**src/rtl/cpu_pkg.sv**
```systemverilog
// cpu_pkg: shared core definitions.
// - AluOP codes decoded by the control unit.
// - Multiply/divide sequencer state encoding.
package cpu_pkg;

  localparam logic [5:0] ALUOP_ADD = 6'b000000;
  localparam logic [5:0] ALUOP_SUB = 6'b000001;
  localparam logic [5:0] ALUOP_MUL = 6'b000010;
  localparam logic [5:0] ALUOP_DIV = 6'b000011;

  typedef enum logic [1:0] {
    IDLE = 2'd0,
    RUN  = 2'd1,
    DONE = 2'd2
  } seq_state_t;

endpackage

```
**src/rtl/muldiv_sequencer_if.sv**
```systemverilog
// muldiv_sequencer_if: request/response bundle between EX and the mul/div sequencer.
// master (EX side):   drives start, alu_op, operand_a, operand_b;
//                     receives stall, busy, done, result, div_by_zero.
// slave (sequencer):  the mirror image.
interface muldiv_sequencer_if #(
  parameter int WIDTH = 32
);
  logic             start;
  logic [5:0]       alu_op;
  logic [WIDTH-1:0] operand_a;
  logic [WIDTH-1:0] operand_b;
  logic             stall;
  logic             busy;
  logic             done;
  logic [WIDTH-1:0] result;
  logic             div_by_zero;

  modport master (
    output start, alu_op, operand_a, operand_b,
    input  stall, busy, done, result, div_by_zero
  );

  modport slave (
    input  start, alu_op, operand_a, operand_b,
    output stall, busy, done, result, div_by_zero
  );
endinterface

```
**src/rtl/muldiv_datapath.sv**
```systemverilog
// muldiv_datapath: shared shift/add-subtract datapath, one bit per i_step.
// Ports:
//   clk, rst        clock, synchronous active-high reset
//   i_load          latch operand magnitudes, sign and op
//   i_is_div        op to latch on i_load (1 = divide, 0 = multiply)
//   i_a, i_b        two's complement operands
//   i_step          perform one iteration
//   o_result        sign-corrected result as it will be after the current step
module muldiv_datapath #(
  parameter int WIDTH = 32
) (
  input  logic             clk,
  input  logic             rst,
  input  logic             i_load,
  input  logic             i_is_div,
  input  logic [WIDTH-1:0] i_a,
  input  logic [WIDTH-1:0] i_b,
  input  logic             i_step,
  output logic [WIDTH-1:0] o_result
);

  // Register roles:
  //   multiply: r_acc = partial product, r_x = multiplicand (<<), r_y = multiplier (>>)
  //   divide:   r_acc = remainder, r_x = divisor, r_y = dividend shifting into quotient
  logic [WIDTH-1:0] r_acc;
  logic [WIDTH-1:0] r_x;
  logic [WIDTH-1:0] r_y;
  logic             r_is_div;
  logic             r_neg;

  logic [WIDTH-1:0] w_mag_a;
  logic [WIDTH-1:0] w_mag_b;
  logic [WIDTH:0]   w_sh;
  logic [WIDTH:0]   w_diff;
  logic             w_ge;
  logic [WIDTH-1:0] w_acc_n;
  logic [WIDTH-1:0] w_x_n;
  logic [WIDTH-1:0] w_y_n;
  logic [WIDTH-1:0] w_raw;

  // Most-negative input keeps its bit pattern, which is its correct unsigned magnitude.
  assign w_mag_a = i_a[WIDTH-1] ? -i_a : i_a;
  assign w_mag_b = i_b[WIDTH-1] ? -i_b : i_b;

  always_comb begin
    w_sh    = {r_acc, r_y[WIDTH-1]};
    w_diff  = w_sh - {1'b0, r_x};
    w_ge    = ~w_diff[WIDTH];
    w_acc_n = r_acc;
    w_x_n   = r_x;
    w_y_n   = r_y;
    w_raw   = '0;
    if (r_is_div) begin
      // Restoring divide: keep the trial difference only when it did not borrow.
      w_acc_n = w_ge ? w_diff[WIDTH-1:0] : w_sh[WIDTH-1:0];
      w_y_n   = {r_y[WIDTH-2:0], w_ge};
      w_raw   = w_y_n;
    end else begin
      w_acc_n = r_acc + (r_y[0] ? r_x : '0);
      w_x_n   = r_x << 1;
      w_y_n   = r_y >> 1;
      w_raw   = w_acc_n;
    end
  end

  assign o_result = r_neg ? -w_raw : w_raw;

  always_ff @(posedge clk) begin
    if (rst) begin
      r_acc    <= '0;
      r_x      <= '0;
      r_y      <= '0;
      r_is_div <= 1'b0;
      r_neg    <= 1'b0;
    end else if (i_load) begin
      r_acc    <= '0;
      r_x      <= w_mag_b;
      r_y      <= w_mag_a;
      r_is_div <= i_is_div;
      r_neg    <= i_a[WIDTH-1] ^ i_b[WIDTH-1];
    end else if (i_step) begin
      r_acc    <= w_acc_n;
      r_x      <= w_x_n;
      r_y      <= w_y_n;
    end
  end

endmodule

```
**src/rtl/muldiv_sequencer.sv**
```systemverilog
// muldiv_sequencer: iterative MUL/DIV unit beside the EX-stage ALU.
// Ports:
//   clk, rst   clock, synchronous active-high reset
//   bus        muldiv_sequencer_if.slave:
//                start/alu_op/operand_a/operand_b in,
//                stall (combinational), busy, done, result, div_by_zero out
// Accepts in IDLE or DONE, runs WIDTH iterations, pulses done for one cycle.
// A zero divisor skips the iterations and completes the next cycle.
module muldiv_sequencer
  import cpu_pkg::*;
#(
  parameter int         WIDTH   = 32,
  parameter logic [5:0] ALU_MUL = ALUOP_MUL,
  parameter logic [5:0] ALU_DIV = ALUOP_DIV
) (
  input logic              clk,
  input logic              rst,
  muldiv_sequencer_if.slave bus
);

  localparam int CW = $clog2(WIDTH) + 1;

  seq_state_t       r_state;
  logic [CW-1:0]    r_cnt;
  logic [WIDTH-1:0] r_result;
  logic             r_busy;
  logic             r_done;
  logic             r_dbz;

  logic             w_is_mul;
  logic             w_is_div;
  logic             w_accept;
  logic             w_div0;
  logic             w_step;
  logic             w_last;
  logic [WIDTH-1:0] w_dp_result;

  assign w_is_mul = (bus.alu_op == ALU_MUL);
  assign w_is_div = (bus.alu_op == ALU_DIV);
  assign w_accept = bus.start && (w_is_mul || w_is_div) && (r_state != RUN);
  assign w_div0   = w_is_div && (bus.operand_b == '0);
  assign w_step   = (r_state == RUN);
  assign w_last   = (r_cnt == CW'(WIDTH - 1));

  muldiv_datapath #(.WIDTH(WIDTH)) u_datapath (
    .clk      (clk),
    .rst      (rst),
    .i_load   (w_accept),
    .i_is_div (w_is_div),
    .i_a      (bus.operand_a),
    .i_b      (bus.operand_b),
    .i_step   (w_step),
    .o_result (w_dp_result)
  );

  always_ff @(posedge clk) begin
    if (rst) begin
      r_state  <= IDLE;
      r_cnt    <= '0;
      r_result <= '0;
      r_busy   <= 1'b0;
      r_done   <= 1'b0;
      r_dbz    <= 1'b0;
    end else begin
      r_done <= 1'b0;
      case (r_state)
        RUN: begin
          r_cnt <= r_cnt + 1'b1;
          if (w_last) begin
            // Datapath output already reflects this final step.
            r_result <= w_dp_result;
            r_dbz    <= 1'b0;
            r_busy   <= 1'b0;
            r_done   <= 1'b1;
            r_state  <= DONE;
          end
        end
        IDLE, DONE: begin
          if (w_accept) begin
            r_cnt <= '0;
            if (w_div0) begin
              r_result <= '1;
              r_dbz    <= 1'b1;
              r_done   <= 1'b1;
              r_state  <= DONE;
            end else begin
              r_busy  <= 1'b1;
              r_state <= RUN;
            end
          end else begin
            r_state <= IDLE;
          end
        end
        default: begin
          r_busy  <= 1'b0;
          r_state <= IDLE;
        end
      endcase
    end
  end

  assign bus.busy        = r_busy;
  assign bus.done        = r_done;
  assign bus.result      = r_result;
  assign bus.div_by_zero = r_dbz;
  assign bus.stall       = r_busy | w_accept;

endmodule
```
**src/flat_wrapper.sv**
```systemverilog
// flat-port wrapper written by rule: the top's interface ports become plain ports
module muldiv_sequencer_flat import cpu_pkg::*;
#(
  parameter int         WIDTH   = 32,
  parameter logic [5:0] ALU_MUL = ALUOP_MUL,
  parameter logic [5:0] ALU_DIV = ALUOP_DIV
)
  (clk, rst, bus_start, bus_alu_op, bus_operand_a, bus_operand_b, bus_stall, bus_busy, bus_done, bus_result, bus_div_by_zero);
  muldiv_sequencer_if #(.WIDTH(WIDTH)) bus_i ();
  input logic clk;
  input logic rst;
  input wire logic [$bits(bus_i.start)-1:0] bus_start;
  input wire logic [$bits(bus_i.alu_op)-1:0] bus_alu_op;
  input wire logic [$bits(bus_i.operand_a)-1:0] bus_operand_a;
  input wire logic [$bits(bus_i.operand_b)-1:0] bus_operand_b;
  output wire logic [$bits(bus_i.stall)-1:0] bus_stall;
  output wire logic [$bits(bus_i.busy)-1:0] bus_busy;
  output wire logic [$bits(bus_i.done)-1:0] bus_done;
  output wire logic [$bits(bus_i.result)-1:0] bus_result;
  output wire logic [$bits(bus_i.div_by_zero)-1:0] bus_div_by_zero;
  assign bus_i.start = bus_start;
  assign bus_i.alu_op = bus_alu_op;
  assign bus_i.operand_a = bus_operand_a;
  assign bus_i.operand_b = bus_operand_b;
  assign bus_stall = bus_i.stall;
  assign bus_busy = bus_i.busy;
  assign bus_done = bus_i.done;
  assign bus_result = bus_i.result;
  assign bus_div_by_zero = bus_i.div_by_zero;
  muldiv_sequencer #(.WIDTH(WIDTH), .ALU_MUL(ALU_MUL), .ALU_DIV(ALU_DIV)) u_core (.clk(clk), .rst(rst), .bus(bus_i));
endmodule
```
**config.mk**
```make
export PLATFORM = asap7
export DESIGN_NAME = muldiv_sequencer_flat
export DESIGN_NICKNAME = d
export VERILOG_FILES = /design/src/rtl/cpu_pkg.sv /design/src/rtl/muldiv_sequencer_if.sv /design/src/rtl/muldiv_datapath.sv /design/src/rtl/muldiv_sequencer.sv /design/src/flat_wrapper.sv
export SDC_FILE = /design/constraint.sdc
export NUM_CORES = 1
export LEC_CHECK = 0
export BUFFER_PORTS_ARGS = -buffer_cell BUFx4_ASAP7_75t_R
export CAP_MARGIN = 20
export CORE_MARGIN = 0.75
export CORE_UTILIZATION = 57
export CORNER = BC
export DETAILED_ROUTE_END_ITERATION = 12
export PLACE_DENSITY = 0.83
export SLEW_MARGIN = 30
export SYNTH_ARGS = -nofsm -noshare
export SYNTH_HDL_FRONTEND = slang
export SYNTH_SLANG_ARGS = --single-unit
```
**constraint.sdc**
```tcl
# times in ps, capacitances in fF
create_clock -name clk -period 485 [get_ports clk]
set_input_delay 48.5 -clock clk [delete_from_list [all_inputs] [get_ports clk]]
set_output_delay 48.5 -clock clk [all_outputs]
set_load 0.5 [all_outputs]
```
**asap7_excerpts/config.mk**
```make
# Excerpt of asap7/config.mk
# The design's config.mk overrides what is set with ?=.
export DONT_USE_CELLS          = *x1p*_ASAP7* *xp*_ASAP7*
export DONT_USE_CELLS          += SDF* ICG*
export PLACE_DENSITY ?= 0.60
export MIN_ROUTING_LAYER       ?= M2
export MIN_CLK_ROUTING_LAYER   ?= M4
export MAX_ROUTING_LAYER       ?= M7
```
**asap7_excerpts/tech.lef**
```lef
# Excerpt of asap7/lef/asap7_tech_1x_201209.lef
LAYER M1
  TYPE ROUTING ;
  DIRECTION VERTICAL ;
  PITCH 0.036 ;
  WIDTH 0.018 ;
END M1
LAYER M2
  TYPE ROUTING ;
  DIRECTION HORIZONTAL ;
  WIDTH 0.018 ;
  PITCH 0.045 0.036 ;
END M2
LAYER M3
  TYPE ROUTING ;
  DIRECTION VERTICAL ;
  PITCH 0.036 ;
  WIDTH 0.018 ;
END M3
LAYER M4
  TYPE ROUTING ;
  DIRECTION HORIZONTAL ;
  PITCH 0.048 ;
  WIDTH 0.024 ;
END M4
LAYER M5
  TYPE ROUTING ;
  DIRECTION VERTICAL ;
  PITCH 0.048 ;
  WIDTH 0.024 ;
END M5
LAYER M6
  TYPE ROUTING ;
  DIRECTION HORIZONTAL ;
  PITCH 0.064 ;
  WIDTH 0.032 ;
END M6
LAYER M7
  TYPE ROUTING ;
  DIRECTION VERTICAL ;
  PITCH 0.064 ;
  WIDTH 0.032 ;
  TYPE ROUTING ;
  DIRECTION VERTICAL ;
END M7
# Excerpt of asap7/lef/asap7sc7p5t_28_R_1x_220121a.lef
SITE asap7sc7p5t
  CLASS CORE ;
  SIZE 0.054 BY 0.270 ;
END asap7sc7p5t
```
**asap7_excerpts/setRC.tcl**
```tcl
# Excerpt of asap7/setRC.tcl
# kohm/um and fF/um, for estimates until the routed wires are extracted.
set_layer_rc -layer M2 -resistance 4.62311E-02 -capacitance 1.84542E-01
set_layer_rc -layer M3 -resistance 3.63251E-02 -capacitance 1.53955E-01
set_layer_rc -layer M4 -resistance 2.03083E-02 -capacitance 1.89434E-01
set_layer_rc -layer M5 -resistance 1.93005E-02 -capacitance 1.71593E-01
set_layer_rc -layer M6 -resistance 1.18619E-02 -capacitance 1.76146E-01
set_layer_rc -layer M7 -resistance 1.25311E-02 -capacitance 1.47030E-01
set_wire_rc -signal -resistance 3.23151E-02 -capacitance 1.73323E-01
set_wire_rc -clock -resistance 5.13971E-02 -capacitance 1.44549E-01
```
**asap7_excerpts/cells.lib**
```liberty
/* An excerpt, not the whole library; the values are those that the flow read. Cells: for some kinds
   of gate, the type with the most instances after synthesis. It also covers part of the worst setup
   path after layout. Some of that path's arcs have their delay table, in full. Units and nominal
   conditions, the same in each file, are given once. Everything else is left out. */
/* asap7/lib/NLDM/asap7sc7p5t_AO_RVT_FF_nldm_211120.lib.gz */
library (asap7sc7p5t_AO_RVT_FF_nldm_211120) {
  delay_model : table_lookup;
  capacitive_load_unit (1,ff);
  leakage_power_unit : "1pW";
  time_unit : "1ps";
  voltage_unit : "1V";
  nom_temperature : 0;
  nom_voltage : 0.77;
  operating_conditions (PVT_0P77V_0C) {
    process : 1;
    temperature : 0;
    voltage : 0.77;
  }
  lu_table_template (delay_template_7x7_x1) {
    variable_1 : input_net_transition;
    variable_2 : total_output_net_capacitance;
  }
  cell (AO21x1_ASAP7_75t_R) {
    area : 0.08748;
    leakage_power () {
      value : 82.0151;
    }
    pin (Y) {
      direction : output;
      function : "(A1 * A2) + (B)";
      max_capacitance : 46.08;
      timing () {
        related_pin : "A2";
        timing_sense : positive_unate;
        timing_type : combinational;
        cell_rise (delay_template_7x7_x1) {
          index_1 ("5, 10, 20, 40, 80, 160, 320");
          index_2 ("0.72, 1.44, 2.88, 5.76, 11.52, 23.04, 46.08");
          values ( \
            "12.3905, 14.6609, 18.7278, 26.4243, 41.5564, 71.7318, 132", \
            "13.773, 16.0403, 20.1113, 27.8128, 42.9539, 73.1253, 133.401", \
            "15.9433, 18.2661, 22.3658, 30.0145, 45.1426, 75.31, 135.583", \
            "18.6427, 20.9522, 25.113, 32.9493, 48.1292, 78.3025, 138.572", \
            "22.2918, 24.644, 28.7704, 36.5386, 51.8416, 82.3442, 142.557", \
            "26.7957, 29.3292, 33.5759, 41.3537, 56.4963, 86.8103, 147.537", \
            "31.6977, 34.6586, 39.2014, 47.1008, 62.3716, 92.7601, 153.257" \
          );
        }
      }
    }
    pin (A1) {
      direction : input;
      capacitance : 0.620008;
    }
    pin (A2) {
      direction : input;
      capacitance : 0.634173;
    }
    pin (B) {
      direction : input;
      capacitance : 0.634463;
    }
  }
}
/* asap7/lib/NLDM/asap7sc7p5t_INVBUF_RVT_FF_nldm_220122.lib.gz */
library (asap7sc7p5t_INVBUF_RVT_FF_nldm_211120) {
  cell (BUFx2_ASAP7_75t_R) {
    area : 0.0729;
    leakage_power () {
      value : 86.9786;
    }
    pin (Y) {
      direction : output;
      function : "A";
      max_capacitance : 92.16;
    }
    pin (A) {
      direction : input;
      capacitance : 0.577042;
    }
  }
}
/* asap7/lib/NLDM/asap7sc7p5t_SIMPLE_RVT_FF_nldm_211120.lib.gz */
library (asap7sc7p5t_SIMPLE_RVT_FF_nldm_250407) {
  lu_table_template (delay_template_7x7) {
    variable_1 : input_net_transition;
    variable_2 : total_output_net_capacitance;
  }
  cell (AND2x2_ASAP7_75t_R) {
    area : 0.08748;
    cell_leakage_power : 91.3895;
    leakage_power () {
      value : 91.3895;
    }
    pin (Y) {
      direction : output;
      function : "(A * B)";
      max_capacitance : 92.16;
    }
    pin (A) {
      direction : input;
      capacitance : 0.565527;
    }
    pin (B) {
      direction : input;
      capacitance : 0.577011;
    }
  }
  cell (AND5x1_ASAP7_75t_R) {
    area : 0.11664;
    pin (Y) {
      direction : output;
      function : "(A * B * C * D * E)";
      max_capacitance : 368.64;
      timing () {
        related_pin : "E";
        timing_sense : positive_unate;
        timing_type : combinational;
        cell_rise (delay_template_7x7) {
          index_1 ("5, 10, 20, 40, 80, 160, 320");
          index_2 ("5.76, 11.52, 23.04, 46.08, 92.16, 184.32, 368.64");
          values ( \
            "43.2578, 59.1709, 89.6439, 150.047, 270.696, 511.982, 994.54", \
            "43.8972, 59.8088, 90.289, 150.695, 271.353, 512.637, 995.199", \
            "44.9093, 60.8201, 91.3055, 151.713, 272.375, 513.65, 996.222", \
            "46.409, 62.3741, 92.8587, 153.265, 273.958, 515.273, 997.767", \
            "48.3382, 64.4848, 95.0437, 155.468, 276.129, 517.412, 999.794", \
            "50.8556, 67.048, 97.7565, 158.387, 279.02, 520.261, 1002.79", \
            "53.7411, 70.4502, 101.435, 162.136, 283.054, 524.286, 1006.66" \
          );
        }
      }
    }
    pin (A) {
      direction : input;
      capacitance : 0.565781;
    }
    pin (B) {
      direction : input;
      capacitance : 0.521039;
    }
    pin (C) {
      direction : input;
      capacitance : 0.519626;
    }
    pin (D) {
      direction : input;
      capacitance : 0.519304;
    }
    pin (E) {
      direction : input;
      capacitance : 0.560405;
    }
  }
  cell (XNOR2x2_ASAP7_75t_R) {
    area : 0.16038;
    cell_leakage_power : 154.365;
    leakage_power () {
      value : 154.365;
    }
    pin (Y) {
      direction : output;
      function : "(A * B) + (!A * !B)";
      max_capacitance : 92.16;
    }
    pin (A) {
      direction : input;
      capacitance : 1.08224;
    }
    pin (B) {
      direction : input;
      capacitance : 1.01434;
    }
  }
}
```
# Use of the excerpt's cells after synthesis
[synth_cell_usage]
columns = ["cell_type", "count", "total_area_um2"]
rows = [
  ["AO21x1", 210, 18.371],
  ["AND2x2", 192, 16.796],
  ["XNOR2x2", 177, 28.387],
  ["BUFx2", 147, 10.716],
  ["AND5x1", 7, 0.816],
  ["other types (41)", 1344, 171.957],
  ["total", 2077, 247.044],
]

# Worst setup path after layout, arc by arc
# Extracted parasitics: loads include the wires, and delays are computed at the effective capacitance, not at the whole load.
[layout_path_start]
path_type = "register to register"
launch_clock_arrival_ps = 64.5
[layout_arcs]
columns = ["cell_type", "pins", "edges", "wire_delay_in_ps", "input_transition_ps", "load_cap_fF", "cell_delay_ps", "out_arrival_ps"]
rows = [
  ["DFFHQNx2", "CLK -> QN", "rise -> rise", 0.0, 12.5, 2.72, 45.0, 109.5],
  ["BUFx6f", "A -> Y", "rise -> rise", 0.1, 19.5, 86.72, 29.1, 138.7],
  ["NOR2x1", "A -> Y", "rise -> fall", 44.8, 163.0, 2.83, 37.2, 220.8],
  ["XNOR2x2", "B -> Y", "fall -> fall", 0.1, 45.1, 2.91, 28.6, 249.5],
  ["AO32x1", "A2 -> Y", "fall -> fall", 0.2, 13.4, 7.42, 38.9, 288.6],
  ["AO21x1", "A1 -> Y", "fall -> fall", 1.1, 43.4, 1.20, 24.8, 314.5],
  ["AOI211x1", "C -> Y", "fall -> rise", 0.1, 10.8, 3.89, 22.1, 336.7],
  ["OA31x2", "A1 -> Y", "rise -> rise", 0.9, 41.1, 1.15, 30.5, 368.0],
  ["XOR2x2", "B -> Y", "rise -> rise", 0.1, 9.2, 1.82, 25.7, 393.8],
  ["OA211x2", "A2 -> Y", "rise -> rise", 0.2, 10.2, 1.51, 20.3, 414.3],
  ["AND5x1", "E -> Y", "rise -> rise", 0.1, 12.7, 2.18, 34.2, 448.6],
  ["AND4x1", "B -> Y", "rise -> rise", 0.2, 20.9, 0.71, 23.3, 472.1],
  ["AO21x1", "A2 -> Y", "rise -> rise", 0.1, 10.6, 1.37, 15.9, 488.1],
  ["XNOR2x2", "A -> Y", "rise -> fall", 0.1, 13.0, 1.11, 25.9, 514.1],
  ["AOI221x1", "B2 -> Y", "fall -> rise", 0.1, 7.9, 0.76, 10.8, 525.1],
]
[layout_path_end]
arrival_time_ps = 525.1
required_ps = 536.5
slack_ps = 11.3

==> reports/summary.txt <==
status - complete, no violations
max_cap viols - 0
Hold Crit Class - in2reg
CTS H-Tree Depth - 4
Tot GR Track Use - 14.0%
Synth Warn # - 1
M3 wire len - 2830 um
CTS Buf Count - 17
Post-Syn Nets - 2,152
Post-Route WL - 5950 um
Avg WL per Cell - 2.66 um
gpl congestion - 0.647
RSZ-0062 raised after global routing - false
Die Ht - 22.3 um
Least-Margin Pin Slew - 196 ps
CP top delay family - compound AO/OA/AOI/OAI gates
M2 wire length - 2160 um
slew margin rel. - 38.6%
CP cell instances - BUFx6f > NOR2x1 > XNOR2x2 > AO32x1 > AO21x1 > AOI211x1 > OA31x2 > XOR2x2 > OA211x2 > AND5x1 > AND4x1 > AO21x1 > XNOR2x2 > AOI221x1
ratio of final minimum period to clock period - 97.7%
fraction of the yosys area taken by sequential cells - 16.6%
WS Path Type - reg2reg
Seq pwr share - 34.5%
Ports - 109
first-pass GRT wire length - 9080 um
Root Buffer - BUFx4
total net switching power - 369 uW
CP max FO - 91
startpoint type of the worst setup path - flip-flop
crit end category - flip-flop
hold_buf cts - 0
CP max stage delay - 45 ps
Vias/cell - 8.88
final setup TNS - 0 ps
Iteration-0 DRC Markers - 527
final number of hold-violating endpoints - 0
Mapped Area - 247 um^2
Core Region - 427 um^2
Area Overhead vs Synth - 5.00%
Clk pwr share - 40.2%
hpwl dp - 4640 um
CP max-delay cell - DFFHQNx2
row count - 76
most frequent cells in the layout - AO21x1 (210), AND2x2 (192), XNOR2x2 (177)
CTS tree - built
Yosys reg bits - 141
post-cts resize count - 0
Sink Count - 141
ys flop type - DFFHQNx1
FFs w/ async S/R, synth - 0%
synthesized instance count - 2,077
Pre-Repair DR Iteration Count - 6
die footprint - 498 um^2
Post-route DRC - 0
syn_area_per_cell - 0.119 um^2
Worst-path clk slew - 14 ps
commonest non-fill, non-tap cell in the layout - AO21x1
Worst Path Buf+Inv - 1
layout cell share with drive strength beyond 1 - 45.1%
Initial Util - 57.9%
Critical Path AT - 525 ps
Net Sw Frac - 27.6%
Chip Width - 22.3 um
Detail Route Antenna Nets - 0
Fmax achieved - 2110 MHz
Yosys cell types - 46
largest net degree at the start of global routing - 92
Nets - 2,146
Max VDD drop - 3.11 mV
min cycle time layout - 474 ps
antenna cell count - 0
maximum buffer depth of the clock tree - 2
vias in the first global route - 17.5k
Fin Clk Skew - 5.32 ps
LEAKAGE - 0.195 uW
number of port buffers - 108
routed wl M4 - 804 um
CP required - 536 ps
max-slew violations - 0
combinational power share - 25.3%
Worst-Skew Late Latency - 67 ps
post-CTS setup buffer count - 0
P_int - 965 uW
vias - 19.9k
Final setup viols - 0
post-layout util - 60.8%
grt ovf - 0
pwr dens - 5140 mW/mm^2
[power groups by stage]
| stage | clock, uW | sequential, uW | combinational (uW) |
|---|---|---|---|
| 2_1_floorplan | 0 | 465 | 290 |
| 3_3_place_gp | 0 | 473 | 330 |
| 3_5_place_dp | 0 | 474 | 334 |
| 4_1_cts | 537 | 460 | 335 |
| 5_1_grt | 551 | 460 | 347 |
| 6_report | 536 | 460 | 338 |
[final cells by class]
class | count | area (um^2)
clock buffers | 26 | 5.57
multi-input cells | 1638 | 188
clock inverters | 6 | 0.846
repair buffers | 134 | 13.5
inverters | 139 | 6.30
fillers | 2179 | 167
flip-flops and latches | 141 | 41.1
well taps | 152 | 4.43
[metrics by stage]
stage	std cells	setup slack (ps)	cell area, um^2	power [uW]	hold WS [ps]
finish	2236	11.3	259	1330	7.74
global route	2236	9.09	259	1360	5.36
CTS	2236	33.5	259	1330	5.51
detailed placement	2204	35.6	253	807	40.0
global placement	2204	42.0	253	804	38.3
floorplan	2077	1.30	247	755	36.9
[synth_stat cells (72+ instances only)]
| library cell | n | area, um^2 |
|---|---|---|
| NAND2x1 | 88 | 7.70 |
| AND2x2 | 192 | 16.8 |
| NOR2x1 | 72 | 6.30 |
| OA211x2 | 81 | 9.45 |
| INVx1 | 125 | 5.47 |
| AO21x1 | 210 | 18.4 |
| OR2x2 | 72 | 6.30 |
| BUFx2 | 147 | 10.7 |
| DFFHQNx1 | 141 | 41.1 |
| XNOR2x2 | 177 | 28.4 |
| AND3x1 | 73 | 6.39 |
| OA21x2 | 116 | 11.8 |
[path summary, 6_finish.rpt]
kind / startpoint / end / slack, ps / cells after the start
worst max-delay path: u_core.u_datapath.r_y[0]$_SDFFE_PP0P_ / u_core.bus.result[30]$_SDFFE_PP0P_ / 11 / 14
worst max register to register: u_core.u_datapath.r_y[0]$_SDFFE_PP0P_ / u_core.bus.result[30]$_SDFFE_PP0P_ / 11 / 14
worst min register to register: u_core.u_datapath.r_y[2]$_SDFFE_PP0P_ / u_core.u_datapath.r_y[2]$_SDFFE_PP0P_ / 40 / 1
worst min-delay path: bus_operand_a[11] / u_core.u_datapath.r_y[11]$_SDFFE_PP0P_ / 8 / 3
[worst register-to-register path: cells and delay by family, from the launching register on]
kind,cells,stage delay (ps)
simple gates,3,140
compound gates,7,166
flops,1,45
buf+inv,1,29
xor+xnor,3,81
[registers in the layout (all words and copies together) (netlist names)]
name	cells
u_core.u_datapath.r_is_div	1
u_core.u_datapath.r_y	32
u_core.bus.div_by_zero	1
u_core.u_datapath.r_x	32
u_core.r_state	2
u_core.u_datapath.r_acc	32
u_core.r_cnt	6
u_core.u_datapath.r_neg	1
u_core.bus.result	32
u_core.bus.done	1
u_core.bus.busy	1
[per-layer routing]
metal  global-route usage, %  vias up  share of wire (%)
M5                      2.91        6                2.5
M3                      27.9     1579                 48
M4                      3.38      143                 14
M6                         0        0               0.15
M7                         0        -                  0
M1                         -     7398                  -
M2                      33.7    10700                 36
[kinds of logic (layout without fill, tap and decap cells)]
logic type,Yosys count,in the layout,share of synthesized area [%]
AOI/OAI and AO/OA,715,715,34.5
buffers and inverters,298,305,7.45
and+or+nand+nor,676,676,25.5
DFF,141,141,16.6
xor gates and xnor gates,226,226,14.7
adders and majority gates,21,21,1.17
(Power assumes the default switching activity.)
